==> src/rtl/lvds_word_packer_pkg.sv <==
// Shared widths and sizing helpers for the LVDS word packer slice.
// Defaults describe an 8-bit sample stream packed four samples per word.
package lvds_pkg;
  localparam int DEF_IN_W  = 8;
  localparam int DEF_RATIO = 4;

  function automatic int out_w(input int in_w, input int ratio);
    return in_w * ratio;
  endfunction

  function automatic int cnt_w(input int ratio);
    return $clog2(ratio + 1);
  endfunction
endpackage

==> src/rtl/lvds_word_packer_if.sv <==
// Sample-in / word-out bus of the packer: non-stallable input, ready/valid output.
// The master drives samples and out_ready; the slave (the packer) returns words.
interface lvds_word_packer_if
  import lvds_pkg::*;
#(
  parameter int IN_W  = DEF_IN_W,
  parameter int RATIO = DEF_RATIO
);
  localparam int OUT_W = out_w(IN_W, RATIO);
  localparam int CNT_W = cnt_w(RATIO);

  logic             in_valid;
  logic [IN_W-1:0]  in_data;
  logic             flush;
  logic             out_valid;
  logic             out_ready;
  logic [OUT_W-1:0] out_data;
  logic [CNT_W-1:0] out_cnt;
  logic             overflow;

  modport master (
    output in_valid, in_data, flush, out_ready,
    input  out_valid, out_data, out_cnt, overflow
  );

  modport slave (
    input  in_valid, in_data, flush, out_ready,
    output out_valid, out_data, out_cnt, overflow
  );
endinterface

==> src/rtl/lvds_idle_timer.sv <==
// Counts idle cycles while a partial word is pending and pulses on the TIMEOUT-th one.
// The pulse is combinational so the flush lands in the same cycle the limit is reached.
module lvds_idle_timer #(
  parameter int TIMEOUT = 1
) (
  input  logic clk,
  input  logic rst_n,
  input  logic clear,
  input  logic count_nonzero,
  input  logic in_valid,
  input  logic emit,
  output logic timeout_pulse
);
  localparam int TW = $clog2(TIMEOUT + 1);

  logic [TW-1:0] r_idle;
  logic          w_idle_cyc;

  assign w_idle_cyc    = count_nonzero && !in_valid;
  // r_idle holds the idle cycles already seen, so this cycle is the TIMEOUT-th
  assign timeout_pulse = w_idle_cyc && (r_idle == TW'(TIMEOUT - 1));

  always_ff @(posedge clk or negedge rst_n) begin
    if (!rst_n) begin
      r_idle <= '0;
    end else if (clear || emit || !w_idle_cyc) begin
      r_idle <= '0;
    end else begin
      r_idle <= r_idle + TW'(1);
    end
  end
endmodule

==> src/rtl/lvds_word_packer.sv <==
// Packs RATIO IN_W-bit samples into one word; 1 clk from completing sample to out_valid.
// Input never stalls: an emit while the held word is unaccepted is dropped and flagged.
module lvds_word_packer
  import lvds_pkg::*;
#(
  parameter int IN_W      = DEF_IN_W,
  parameter int RATIO     = DEF_RATIO,
  parameter int LSB_FIRST = 1,
  parameter int TIMEOUT   = 0
) (
  input  logic               clk,
  input  logic               rst_n,
  input  logic               clear,
  lvds_word_packer_if.slave  bus
);
  localparam int OUT_W = out_w(IN_W, RATIO);
  localparam int CNT_W = cnt_w(RATIO);

  logic [CNT_W-1:0] r_cnt;
  logic [OUT_W-1:0] r_acc;
  logic             r_out_valid;
  logic [OUT_W-1:0] r_out_data;
  logic [CNT_W-1:0] r_out_cnt;
  logic             r_overflow;

  logic [CNT_W-1:0] w_lane;
  logic [OUT_W-1:0] w_word;
  logic [CNT_W-1:0] w_emit_cnt;
  logic             w_full;
  logic             w_flush;
  logic             w_emit;
  logic             w_load;
  logic             w_cnt_nz;
  logic             w_timeout;

  // w_word is the accumulator with this cycle's sample merged into its lane
  always_comb begin
    w_lane = (LSB_FIRST != 0) ? r_cnt : (CNT_W'(RATIO - 1) - r_cnt);
    w_word = r_acc;
    for (int l = 0; l < RATIO; l++) begin
      if (bus.in_valid && (w_lane == CNT_W'(l))) begin
        w_word[l*IN_W +: IN_W] = bus.in_data;
      end
    end
  end

  assign w_cnt_nz   = (r_cnt != '0);
  assign w_full     = bus.in_valid && (r_cnt == CNT_W'(RATIO - 1));
  assign w_flush    = bus.flush || w_timeout;
  assign w_emit     = w_full || (w_flush && (w_cnt_nz || bus.in_valid));
  assign w_emit_cnt = r_cnt + CNT_W'(bus.in_valid);
  assign w_load     = w_emit && (!r_out_valid || bus.out_ready);

  generate
    if (TIMEOUT > 0) begin : g_timer
      lvds_idle_timer #(
        .TIMEOUT(TIMEOUT)
      ) u_idle_timer (
        .clk          (clk),
        .rst_n        (rst_n),
        .clear        (clear),
        .count_nonzero(w_cnt_nz),
        .in_valid     (bus.in_valid),
        .emit         (w_emit),
        .timeout_pulse(w_timeout)
      );
    end else begin : g_no_timer
      assign w_timeout = 1'b0;
    end
  endgenerate

  always_ff @(posedge clk or negedge rst_n) begin
    if (!rst_n) begin
      r_cnt       <= '0;
      r_acc       <= '0;
      r_out_valid <= 1'b0;
      r_out_data  <= '0;
      r_out_cnt   <= '0;
      r_overflow  <= 1'b0;
    end else if (clear) begin
      r_cnt       <= '0;
      r_acc       <= '0;
      r_out_valid <= 1'b0;
      r_out_data  <= '0;
      r_out_cnt   <= '0;
      r_overflow  <= 1'b0;
    end else begin
      if (w_emit) begin
        r_cnt <= '0;
        r_acc <= '0;
      end else begin
        r_cnt <= w_emit_cnt;
        r_acc <= w_word;
      end
      if (w_load) begin
        r_out_valid <= 1'b1;
        r_out_data  <= w_word;
        r_out_cnt   <= w_emit_cnt;
      end else if (r_out_valid && bus.out_ready) begin
        r_out_valid <= 1'b0;
      end
      if (w_emit && !w_load) begin
        r_overflow <= 1'b1;
      end
    end
  end

  assign bus.out_valid = r_out_valid;
  assign bus.out_data  = r_out_data;
  assign bus.out_cnt   = r_out_cnt;
  assign bus.overflow  = r_overflow;
endmodule

==> src/flat_wrapper.sv <==
// flat-port wrapper written by rule: the top's interface ports become plain ports
module lvds_word_packer_flat import lvds_pkg::*;
#(
  parameter int IN_W      = DEF_IN_W,
  parameter int RATIO     = DEF_RATIO,
  parameter int LSB_FIRST = 1,
  parameter int TIMEOUT   = 0
)
  (clk, rst_n, clear, bus_in_valid, bus_in_data, bus_flush, bus_out_ready, bus_out_valid, bus_out_data, bus_out_cnt, bus_overflow);
  lvds_word_packer_if #(.IN_W(IN_W), .RATIO(RATIO)) bus_i ();
  input  logic clk;
  input  logic rst_n;
  input  logic clear;
  input wire logic [$bits(bus_i.in_valid)-1:0] bus_in_valid;
  input wire logic [$bits(bus_i.in_data)-1:0] bus_in_data;
  input wire logic [$bits(bus_i.flush)-1:0] bus_flush;
  input wire logic [$bits(bus_i.out_ready)-1:0] bus_out_ready;
  output wire logic [$bits(bus_i.out_valid)-1:0] bus_out_valid;
  output wire logic [$bits(bus_i.out_data)-1:0] bus_out_data;
  output wire logic [$bits(bus_i.out_cnt)-1:0] bus_out_cnt;
  output wire logic [$bits(bus_i.overflow)-1:0] bus_overflow;
  assign bus_i.in_valid = bus_in_valid;
  assign bus_i.in_data = bus_in_data;
  assign bus_i.flush = bus_flush;
  assign bus_i.out_ready = bus_out_ready;
  assign bus_out_valid = bus_i.out_valid;
  assign bus_out_data = bus_i.out_data;
  assign bus_out_cnt = bus_i.out_cnt;
  assign bus_overflow = bus_i.overflow;
  lvds_word_packer #(.IN_W(IN_W), .RATIO(RATIO), .LSB_FIRST(LSB_FIRST), .TIMEOUT(TIMEOUT)) u_core (.clk(clk), .rst_n(rst_n), .clear(clear), .bus(bus_i));
endmodule
==> config.mk <==
export PLATFORM = asap7
export DESIGN_NAME = lvds_word_packer_flat
export DESIGN_NICKNAME = d
export VERILOG_FILES = /design/src/rtl/lvds_word_packer_pkg.sv /design/src/rtl/lvds_word_packer_if.sv /design/src/rtl/lvds_idle_timer.sv /design/src/rtl/lvds_word_packer.sv /design/src/flat_wrapper.sv
export SDC_FILE = /design/constraint.sdc
export NUM_CORES = 1
export LEC_CHECK = 0
export BUFFER_PORTS_ARGS = -buffer_cell BUFx4_ASAP7_75t_R
export CAP_MARGIN = 20
export CORE_ASPECT_RATIO = 1.2
export CORE_MARGIN = 2
export CORE_UTILIZATION = 59
export CORNER = BC
export DETAILED_ROUTE_END_ITERATION = 10
export PLACE_DENSITY = 0.8
export SLEW_MARGIN = 20
export SYNTH_ARGS = -nofsm -noshare
export SYNTH_HDL_FRONTEND = slang
export SYNTH_HIERARCHICAL = 1
export SYNTH_MINIMUM_KEEP_SIZE = 0
export SYNTH_SLANG_ARGS = --single-unit
export TNS_END_PERCENT = 1
==> constraint.sdc <==
# times in ps, capacitances in fF
create_clock -name clk -period 220 [get_ports clk]
set_clock_uncertainty 10 [all_clocks]
set_input_delay 11 -clock clk [delete_from_list [all_inputs] [get_ports clk]]
set_output_delay 11 -clock clk [all_outputs]
set_load 2 [all_outputs]
==> metrics.md, run 1 <==
| Metric | Value |
|---|---|
| Outcome | `complete, no violations` |
| Warnings, synthesis | `33` |
| Post-place setup slack | `about 22 ps` |
| FMAX | `around 5 GHz` |
| Largest net degree at the start of global routing | `74` |
| Worst skew pair latency | `about 48 ps` |
| WL M4 | `between 100 and 150 um` |
| Max Buffers Root-to-Sink | `2` |
| Wire length of the first global-routing pass | `roughly 1.8 mm` |
| Max_slew headroom | `around 65%` |
| Die Outline Area | `around 190 sq um` |
| Non-Filler Cell Area, Final | `67.8 sq um` |
| Number of DRC markers after the initial detailed-route iteration | `approximately 190` |
| Largest driver fanout on the critical path | `8` |
| Aggregate routed wire length | `around 1.1 mm` |
| WL M2 | `361 um` |
| Actual slew at the worst max-slew pin | `112 ps` |
| Remaining design rule violation count | `0` |
| CTS buffer count | `9` |
| Final WS setup | `15.2 ps` |
| Minimum period implied by the final worst setup slack | `205 ps` |
| Signal arrival time at the worst endpoint | `about 230 ps` |
| Area taken by flip-flops and latches | `about 27 sq um` |
| Area Growth Syn to Fin | `21.7%` |
| Global Route Usage Sum | `7.44%` |
| WP buf/inv | `2` |
| WL M3 | `around 600 um` |
| Sw Pwr | `approximately 0.00030 W` |
| Final period util | `between 90% and 100%` |
| Multi-input logic area | `about 23 sq um` |
| Cell area after technology mapping | `55.7 sq um` |
| Vias | `just under 4000` |
| Critical path's slowest cell | `DFFASRHQNx1` |
| Placed Instance Area | `63.7 sq um` |
| Gpl congestion | `0.555` |
| Max stage delay on crit path | `just over 60 ps` |
| Most used flip-flop cell after synthesis | `DFFASRHQNx1` |
| Std cell rows | `38` |
| Unique cell type count in the Yosys netlist | `29` |
| Port Buffer Count | `50` |
| Final-stage net count | `around 510` |
| Kind of launch point of the worst setup path | `register` |
| Fraction of post-synthesis cell area in the top cell type by area | `between 40% and 50%` |
| Io pins | `around 50` |
| Clock tree from TritonCTS | `built` |
| # clock sinks | `roughly 70` |
| Antenna Cells | `0` |
| Share of post-route cells with drive strength above 1 | `33.7%` |
| DR pass1 iterations | `4` |
| Final setup viols | `0` |
| Setup Total Neg Slack | `0 ps` |
| Average footprint of a synthesized cell | `about 0.16 sq um` |
| Count of mapped cells out of synthesis | `roughly 350` |
| Required @ worst endpoint | `between 200 and 250 ps` |
| Reported max-cap violation count | `0` |
| Grt total ovfl | `0` |
| Power consumption | `0.000827 W` |
| Worst Path Class, Setup | `reg2reg` |
| Floorplan die height | `between 10 and 15 um` |
| Count of state elements after synthesis | `72` |
| Internal portion of total power | `approximately 0.00053 W` |
| Series of cell instances along the critical path | `BUFx3 > INVx1 > OR3x1 > AO221x1 > OAI21x1` |
| Worst min-delay path category | `in2reg` |
| Number of max-slew violations in the final report | `0` |
| Proportion of register bits with asynchronous set or reset after synthesis | `100%` |
| Clock slew at the register clock pins of the worst setup and hold paths | `about 26 ps` |
| Maximum ir drop on the vdd rail | `0.00399 V` |
| Worst Setup End Kind | `register` |
| HPWL after DPL | `between 700 and 800 um` |
| Switching part of the total | `35.7%` |
| Clk network pwr share | `about two fifths` |
| Fillers | `roughly 450` |
| Mean number of vias per cell | `a little under 7` |
| Fraction of the yosys area taken by sequential cells | `approximately 50%` |
| Share of power burned in registers | `37.7%` |
| Total number of H-tree levels | `3` |
| Biggest area consumer among synthesized cells | `DFFASRHQNx1` |
| Horizontal die dimension | `roughly 13 um` |
| Unrepaired setup endpoints after global routing | `no` |
| Vias in the first global route | `roughly 3500` |
| Logic gate share of total power | `around 22%` |
| Power per unit of standard cell area | `12200 nW/um^2` |
| Residual antenna-violating net count after detailed routing | `0` |
| Starting density of the core | `between 60% and 70%` |
| Routed len/inst | `roughly 2 um` |
| Topmost layer with routed signal wires | `M5` |
| Core box area | `~90 sq um` |
| Area contributors post-synth | `DFFASRHQNx1 (49%), AO221x1 (8.4%), OAI21x1 (7.1%), AO21x1 (5.8%), NOR2x2 (5.5%)` |
| Root Buffer | `BUFx2` |
| Final Hold Fails | `0` |
| Critical path's top delay family | `flip-flops` |
| Static power due to leakage | `between 30 and 40 nW` |
| Final core area utilization | `between 70 and 80%` |
cell type report:
class,count,area share (%)
tie,72,4.64
sequential,72,40.2
timing repair buffer,89,12.9
clock inverter,1,0.129
tap,76,3.27
multi-input combinational,208,33.8
inverter,42,2.71
clock buffer,15,2.30
cells in the mapped netlist (2+ instances only):
cell and n:
OA21x2 3, BUFx2 14, OR2x2 34, BUFx6f 8, NAND2x1 3, DFFASRHQNx1 72, AO21x1 37, AND2x4 2
BUFx12f 5, AO221x1 32, INVx1 42, NOR2x1 23, OR3x1 5, AND3x1 3, NOR2x2 21, OAI21x1 34
worst min-delay path: stages:
cell and delay, ps:
BUFx2 11, BUFx4 22, AO21x1 19, AND4x1 13
what timing repair did:
item | 4_1_cts | 5_1_grt
endpoints found under the hold margin | 100 | 21
setup buffers | 0 | 0
resized for setup | 0 | 0
setup endpoints to repair | 0 | 0
hold buffers | 20 | 5
cell families (layout without fill, tap and decap cells):
| group | count (synthesis) | after routing | share of synthesized area [%] |
|---|---|---|---|
| XOR/XNOR | 1 | 1 | 0.288 |
| other | 1 | 72 | 0.0785 |
| flip-flops | 72 | 72 | 49.0 |
| AO/OA/AOI/OAI | 109 | 109 | 22.6 |
| AND/OR/NAND/NOR | 98 | 98 | 18.3 |
| buffers and inverters | 70 | 147 | 9.74 |
per-stage QoR:
stage                     hold slack (ps)  instances
after global placement               17.9        532
after global routing                0.636        575
after detailed placement             18.7        532
after floorplan                     -15.9        422
final                                3.13        575
after CTS                          0.0295        568
placed cells by master, fill, tap and decap left out, types with 2 or more instances in the layout:
| cell type | netlist | routed |
|---|---|---|
| AO221x1 | 32 | 32 |
| NOR2x2 | 21 | 21 |
| BUFx8 | 0 | 3 |
| NAND2x1 | 3 | 3 |
| BUFx3 | 1 | 10 |
| BUFx4 | 0 | 50 |
| AO21x1 | 37 | 37 |
| DFFASRHQNx1 | 72 | 72 |
| TIEHIx1 | 1 | 72 |
| BUFx16f | 0 | 2 |
| INVx1 | 42 | 42 |
| OAI21x1 | 34 | 34 |
| BUFx2 | 14 | 36 |
| BUFx6f | 8 | 2 |
| OR3x1 | 5 | 5 |
| AND2x4 | 2 | 2 |
| OA21x2 | 3 | 3 |
| NOR2x1 | 23 | 23 |
| AND3x1 | 3 | 3 |
| OR2x2 | 34 | 34 |
power groups by stage:
stage	clock network, W	logic (W)	registers [W]
after floorplan	0	0.000144	0.000319
after global placement	0	0.000168	0.000321
after detailed placement	0	0.000169	0.000322
after CTS	0.000331	0.000176	0.000312
after global routing	0.000349	0.000193	0.000313
final	0.000331	0.000184	0.000312
sequential cells by signal, summed over array words and instances, names as in the netlist:
register and count:
u_core/bus.out_valid 1, u_core/r_cnt 3, u_core/r_acc 32, u_core/bus.out_cnt 3, u_core/bus.overflow 1, u_core/bus.out_data 32
final timing paths:
check	start	end	slack [ps]	depth (start not counted)
hold reg to reg	u_core/bus.out_cnt[0]	u_core/bus.out_cnt[0]	34	1
setup reg to reg	u_core/r_cnt[0]	u_core/bus.out_data[1]	15	5
min in group asynchronous	rst_n	u_core/r_acc[16]	9	6
setup / recovery	u_core/r_cnt[0]	u_core/bus.out_data[1]	15	5
max in group asynchronous	rst_n	u_core/bus.out_data[13]	105	8
hold / removal	bus_in_valid	u_core/r_cnt[2]	3	4
per-layer routing:
layer  up-vias  global-route usage [%]
M1        1391                       -
M2        2149                    16.3
M3         307                    14.7
M4          37                    3.02
M5           0                    2.44
M6           0                       0
M7           -                       0
(Power assumes the default switching activity.)
==> inputs of run 2 (changes only) <==
CELL_PAD_IN_SITES_DETAIL_PLACEMENT = 0   (was unset)
CELL_PAD_IN_SITES_GLOBAL_PLACEMENT = 2   (was unset)
CORE_UTILIZATION = 41   (was 59)
==> run 2 against run 1 <==
Core utilization fell by 24 points. Worst hold slack got worse by 1.2 ps. Non-clock buffer count is 10 lower. Combinational power is 3% lower. Clock-buffer cell count decreased by 3. First-iteration DRC count is 8.9% higher. Routed wire length is 6.3% higher. Global-route usage fell by 1.3 points. Design area shrank 0.84%.
==> metrics.md, run 2 (synthesized netlist as in run 1, its figures left out) <==
| Metric | Value |
|---|---|
| Aggregate routed wire length | `around 1.2 mm` |
| DR pass1 iterations | `4` |
| Instance count after placement with tap cells included | `~550` |
| Signal arrival time at the worst endpoint | `roughly 220 ps` |
| Die Outline Area | `246 sq um` |
| Power per unit of standard cell area | `~12000 nW/um^2` |
| Critical path's slowest cell | `DFFASRHQNx1` |
| Antenna Cells | `0` |
| Vias | `3789` |
| Count of cells along the worst register-to-register path | `5` |
| Critical path's top delay family | `flip-flops` |
| WL M4 | `roughly 120 um` |
| HPWL after DPL | `~800 um` |
| Clock slew at the register clock pins of the worst setup and hold paths | `~17 ps` |
| Mean number of vias per cell | `between 6 and 7` |
| Depth of the critical timing path with buffers and inverters included | `5` |
| Unrepaired setup endpoints after global routing | `no` |
| Series of cell instances along the critical path | `NAND3x1 > OA21x2 > NAND2x2 > BUFx3 > OAI21x1` |
| Starting density of the core | `a little over two fifths` |
| Final-stage net count | `between 400 and 500` |
| Actual slew at the worst max-slew pin | `slightly below 200 ps` |
| FMAX | `about 5.0 GHz` |
| Core box area | `between 100 and 150 sq um` |
| Multi-input logic area | `~23 sq um` |
| Commonest cells after routing, fill and taps aside | `DFFASRHQNx1 (72), TIEHIx1 (72), BUFx4 (59)` |
| Final WS setup | `20.6 ps` |
| # clock sinks | `just over 70` |
| Routed len/inst | `2.07 um` |
| Post-route insts no fill | `between 500 and 600` |
| WP buf/inv | `1` |
| Internal portion of total power | `between 0.0005 and 0.0006 W` |
| Worst Path Class, Setup | `reg2reg` |
| Share of post-route cells with drive strength above 1 | `between 30% and 40%` |
| Horizontal die dimension | `~15 um` |
| Startpoint of the most critical register-to-register path | `u_core/r_cnt[2]` |
| Switching part of the total | `between 30% and 40%` |
| Final setup viols | `0` |
| Worst Setup End Kind | `register` |
| Residual antenna-violating net count after detailed routing | `0` |
| Max stage delay on crit path | `54 ps` |
| Fillers | `700` |
| Io pins | `between 50 and 60` |
| WL M2 | `between 400 and 500 um` |
| Root Buffer | `BUFx4` |
| Clock tree from TritonCTS | `built` |
| Clk network pwr share | `approximately two fifths` |
| Static power due to leakage | `roughly 31 nW` |
| Worst skew pair latency | `47 ps` |
| Number of DRC markers after the initial detailed-route iteration | `approximately 210` |
| Max Buffers Root-to-Sink | `2` |
| Global Route Usage Sum | `6.10%` |
| Final Hold Fails | `0` |
| Number of max-slew violations in the final report | `0` |
| Critical Path End | `u_core/bus.out_data[10]` |
| Kind of launch point of the worst setup path | `register` |
| Start point of the critical path | `u_core/r_cnt[2]` |
| Reported max-cap violation count | `0` |
| Gpl congestion | `about 0.54` |
| Grt total ovfl | `0` |
| Slack of the worst reg-to-reg path | `21 ps` |
| Sw Pwr | `slightly above 0.0003 W` |
| Largest net degree at the start of global routing | `74` |
| Final period util | `slightly above 90%` |
| Total number of H-tree levels | `3` |
| Outcome | `complete, no violations` |
| Logic gate share of total power | `roughly a fifth` |
| Max_slew headroom | `between 30% and 40%` |
| Maximum ir drop on the vdd rail | `between 0.003 and 0.004 V` |
| Required @ worst endpoint | `roughly 240 ps` |
| Largest driver fanout on the critical path | `18` |
| WL M3 | `between 600 and 700 um` |
| Endpoint of the worst-slack reg-to-reg timing path | `u_core/bus.out_data[10]` |
| Std cell rows | `46` |
| Area Growth Syn to Fin | `20.7%` |
| Post-place setup slack | `25.7 ps` |
| CTS buffer count | `9` |
| Vias in the first global route | `~3500` |
| Port Buffer Count | `50` |
| Area taken by flip-flops and latches | `~27 sq um` |
| Floorplan die height | `about 17 um` |
| Worst min-delay path category | `in2reg` |
| Share of power burned in registers | `37.3%` |
| Minimum period implied by the final worst setup slack | `approximately 200 ps` |
| Setup Total Neg Slack | `0 ps` |
| Remaining design rule violation count | `0` |
| Wire length of the first global-routing pass | `between 1.5 and 2 mm` |
run 2: changes by cell type in the layout (fill, tap and decap cells not counted):
cell and delta:
BUFx2 -18, BUFx4 +9, INVx3 +3, BUFx16f -2
BUFx3 -2, BUFx6f +2, BUFx8 -2, INVx4 -1
INVx5 +1
run 2: power by group through the flow:
| stage | Combinational [W] | Clock [W] | Sequential [W] |
|---|---|---|---|
| 2_1_floorplan | 0.000144 | 0 | 0.000319 |
| 3_3_place_gp | 0.000173 | 0 | 0.000321 |
| 3_5_place_dp | 0.000173 | 0 | 0.000321 |
| 4_1_cts | 0.000179 | 0.000352 | 0.000313 |
| 5_1_grt | 0.000188 | 0.000371 | 0.000313 |
| 6_report | 0.000178 | 0.000347 | 0.000312 |
run 2: cell type report:
type                            instances  share of cell area (%)
Clock inverter                          4                   0.477
Multi-Input combinational cell        208                    34.1
Timing Repair Buffer                   79                    11.3
Inverter                               42                    2.73
Sequential cell                        72                    40.6
Clock buffer                           12                    2.08
Tie cell                               72                    4.68
Tap cell                               92                    3.99
run 2: what timing repair did:
item	4_1_cts	5_1_grt
endpoints found under the setup margin	0	0
setup buffers	0	0
endpoints found under the hold margin	82	2
hold buffers	16	1
gates resized for setup	0	0
run 2: worst min-delay path by stage:
stage | end | depth (start not counted) | start | slack (ps)
finish | u_core/r_cnt[0] | 4 | bus_in_valid | 2
global route | u_core/bus.out_data[13] | 4 | bus_in_data[5] | 0.8
CTS | u_core/bus.out_data[15] | 4 | bus_in_data[7] | 0.2
detailed placement | u_core/r_cnt[1] | 2 | bus_flush | 18
global placement | u_core/r_cnt[1] | 2 | bus_flush | 18
floorplan | u_core/bus.out_cnt[0] | 0 | rst_n | -16
run 2: worst min-delay path: stages:
cell    delay (ps)
BUFx2           10
BUFx4           21
XOR2x2          19
NOR3x1          10
run 2: per-layer routing:
metal  share of wire, %  GRT usage (%)
M2                   35           13.7
M3                   50           12.0
M4                   10           1.76
M5                  4.3           2.30
M6                    0              0
M7                    0              0
run 2: stage by stage:
stage | hold slack, ps | util, % | cell area (sq um) | power, W
floorplan | -15.9 | - | 58.8 | 0.000462
global placement | 18.3 | 48.9 | 64.3 | 0.000493
detailed placement | 18.2 | 48.9 | 64.3 | 0.000494
CTS | 0.174 | 51.1 | 67.2 | 0.000844
global route | 0.814 | 51.2 | 67.3 | 0.000872
finish | 1.93 | 51.2 | 67.3 | 0.000838
==> inputs of run 3 (changes only) <==
CORE_MARGIN = unset   (was 2)
==> run 3 against run 2 <==
Global-route usage increased by 1.4 points. Sequential cell count unchanged. Worst hold slack got worse by 1.1 ps. Clock power increased by 6.6%. Routed wire length decreased by 8.1%. Critical path depth unchanged. Clock-buffer cell count increased by 3. First-iteration DRC count decreased by 31%. Combinational power about the same. Largest cell class unchanged. Highest routed layer unchanged.
==> metrics.md, run 3 (synthesized netlist as in run 1, its figures left out) <==
| Metric | Value |
|---|---|
| Outcome | `complete, no violations` |
| Worst skew pair latency | `47 ps` |
| Remaining design rule violation count | `0` |
| Vias in the first global route | `roughly 3400` |
| Worst min-delay path category | `in2reg` |
| Max_slew headroom | `29.4%` |
| CTS buffer count | `9` |
| Antenna Cells | `0` |
| Hold path startpoint | `bus_in_data[6]` |
| Share of power burned in registers | `36.5%` |
| Max Buffers Root-to-Sink | `2` |
| Gpl congestion | `approximately 0.53` |
| Std cell rows | `between 40 and 50` |
| FMAX | `4.92 GHz` |
| Worst Setup End Kind | `register` |
| Mean number of vias per cell | `approximately 6.4` |
| Setup Total Neg Slack | `0 ps` |
| Largest net degree at the start of global routing | `74` |
| Unrepaired setup endpoints after global routing | `no` |
| Port Buffer Count | `50` |
| Logic gate share of total power | `between 20% and 30%` |
| WL M4 | `roughly 92 um` |
| Post-place setup slack | `approximately 19 ps` |
| Minimum period implied by the final worst setup slack | `roughly 200 ps` |
| Starting density of the core | `a little over two fifths` |
| Switching part of the total | `roughly a third` |
| Core box area | `131 sq um` |
| Aggregate routed wire length | `between 1 and 1.5 mm` |
| DR pass1 iterations | `4` |
| Grt total ovfl | `0` |
| WL M2 | `416 um` |
| Die Outline Area | `around 190 sq um` |
| Slack of the worst reg-to-reg path | `17 ps` |
| Clock tree from TritonCTS | `built` |
| Count of cells along the worst register-to-register path | `5` |
| Number of max-slew violations in the final report | `0` |
| Actual slew at the worst max-slew pin | `226 ps` |
| Final-stage net count | `slightly below 500` |
| Area Growth Syn to Fin | `20.6%` |
| Floorplan die height | `~15 um` |
| Maximum ir drop on the vdd rail | `between 0.005 and 0.006 V` |
| HPWL after DPL | `about 740 um` |
| Number of DRC markers after the initial detailed-route iteration | `approximately 150` |
| Wire length of the first global-routing pass | `1.76 mm` |
| Endpoint of the worst-slack reg-to-reg timing path | `u_core/bus.out_cnt[2]` |
| Io pins | `just over 50` |
| Post-CTS Setup Repair Bufs | `0` |
| Largest driver fanout on the critical path | `18` |
| Hold Path Sink | `u_core/bus.out_data[14]` |
| Power per unit of standard cell area | `12800 nW/um^2` |
| Clock slew at the register clock pins of the worst setup and hold paths | `17 ps` |
| Clk network pwr share | `a little over two fifths` |
| Cell count of the worst hold path | `4` |
| Internal portion of total power | `roughly 0.00056 W` |
| Residual antenna-violating net count after detailed routing | `0` |
| Sw Pwr | `0.000293 W` |
| Horizontal die dimension | `12.6 um` |
| Root Buffer | `BUFx4` |
| Global Route Usage Sum | `7.47%` |
| Worst Path Class, Setup | `reg2reg` |
| Share of post-route cells with drive strength above 1 | `roughly a third` |
| WL M3 | `around 560 um` |
| Final Hold Fails | `0` |
| # clock sinks | `about 70` |
| Fillers | `713` |
| Vias | `between 3000 and 4000` |
| Static power due to leakage | `30.8 nW` |
| Signal arrival time at the worst endpoint | `227 ps` |
| Total number of H-tree levels | `3` |
| Required @ worst endpoint | `around 240 ps` |
| Kind of launch point of the worst setup path | `register` |
| Final period util | `about 92%` |
| Reported max-cap violation count | `0` |
| Commonest cells after routing, fill and taps aside | `DFFASRHQNx1 (72), TIEHIx1 (72), BUFx4 (59)` |
| Final WS setup | `approximately 17 ps` |
| Routed len/inst | `between 1.5 and 2 um` |
| Startpoint of the most critical register-to-register path | `u_core/r_cnt[2]` |
| Final setup viols | `0` |
[run 3: cell count changes in the layout (fill, tap and decap cells not counted)]
cell and delta:
INVx3 -3, BUFx12 +1, BUFx2 +1, BUFx6f -1
INVx4 +1, INVx5 -1
[run 3: what timing repair did]
item / in CTS / in global routing
hold endpoints to repair: 80 / 1
resized for setup: 0 / 0
hold buffers: 15 / 1
[run 3: worst max-delay path by stage]
stage          slack, ps            start  depth (start not counted)                 endpoint
2_1_floorplan         42  u_core/r_cnt[2]                          7  u_core/bus.out_data[23]
3_3_place_gp          23  u_core/r_cnt[2]                          5    u_core/bus.out_cnt[2]
3_5_place_dp          19  u_core/r_cnt[2]                          5    u_core/bus.out_cnt[2]
4_1_cts               17  u_core/r_cnt[2]                          5    u_core/bus.out_cnt[2]
5_1_grt               11  u_core/r_cnt[2]                          5    u_core/bus.out_cnt[2]
6_report              17  u_core/r_cnt[2]                          5    u_core/bus.out_cnt[2]
[run 3: per-layer routing]
metal	track usage [%]	vias up	part of all wire, %
M1	-	1367	-
M2	16.1	2059	38
M3	15.7	226	51
M4	2.42	41	8.3
M5	2.14	0	2.8
M6	0	0	0
M7	0	-	0
[run 3: layout make-up]
| type | instances | area [sq um] | area share [%] |
|---|---|---|---|
| Sequential cell | 72 | 27.3 | 40.6 |
| Clock inverter | 1 | 0.0875 | 0.130 |
| Multi-Input combinational cell | 208 | 22.9 | 34.2 |
| Inverter | 42 | 1.84 | 2.73 |
| Timing Repair Buffer | 77 | 7.41 | 11.0 |
| Tie cell | 72 | 3.15 | 4.69 |
| Tap cell | 92 | 2.68 | 3.99 |
| Clock buffer | 15 | 1.78 | 2.65 |
[run 3: power by group through the flow]
stage          registers (W)  logic, W  clock network [W]
6_report            0.000313  0.000175           0.000370
5_1_grt             0.000313  0.000184           0.000389
4_1_cts             0.000313  0.000176           0.000376
3_5_place_dp        0.000321  0.000170                  0
3_3_place_gp        0.000321  0.000169                  0
2_1_floorplan       0.000319  0.000144                  0
[run 3: worst max-delay path: stages (launching register included)]
cell and delay (ps):
DFFASRHQNx1 64, AND2x4 24, AO21x1 23, NAND2x2 26
BUFx6f 27, AO21x1 15
[run 3: per-stage QoR]
step / util [%] / hold WS [ps] / total power, W / cells / cell area (sq um)
floorplan: - / -15.9 / 0.000462 / 422 / 58.8
global placement: 48.8 / 17.9 / 0.000490 / 547 / 64.2
detailed placement: 48.8 / 18.1 / 0.000491 / 547 / 64.2
CTS: 51.1 / 0.304 / 0.000865 / 578 / 67.1
global route: 51.1 / 0.342 / 0.000887 / 579 / 67.2
finish: 51.1 / 0.824 / 0.000858 / 579 / 67.2
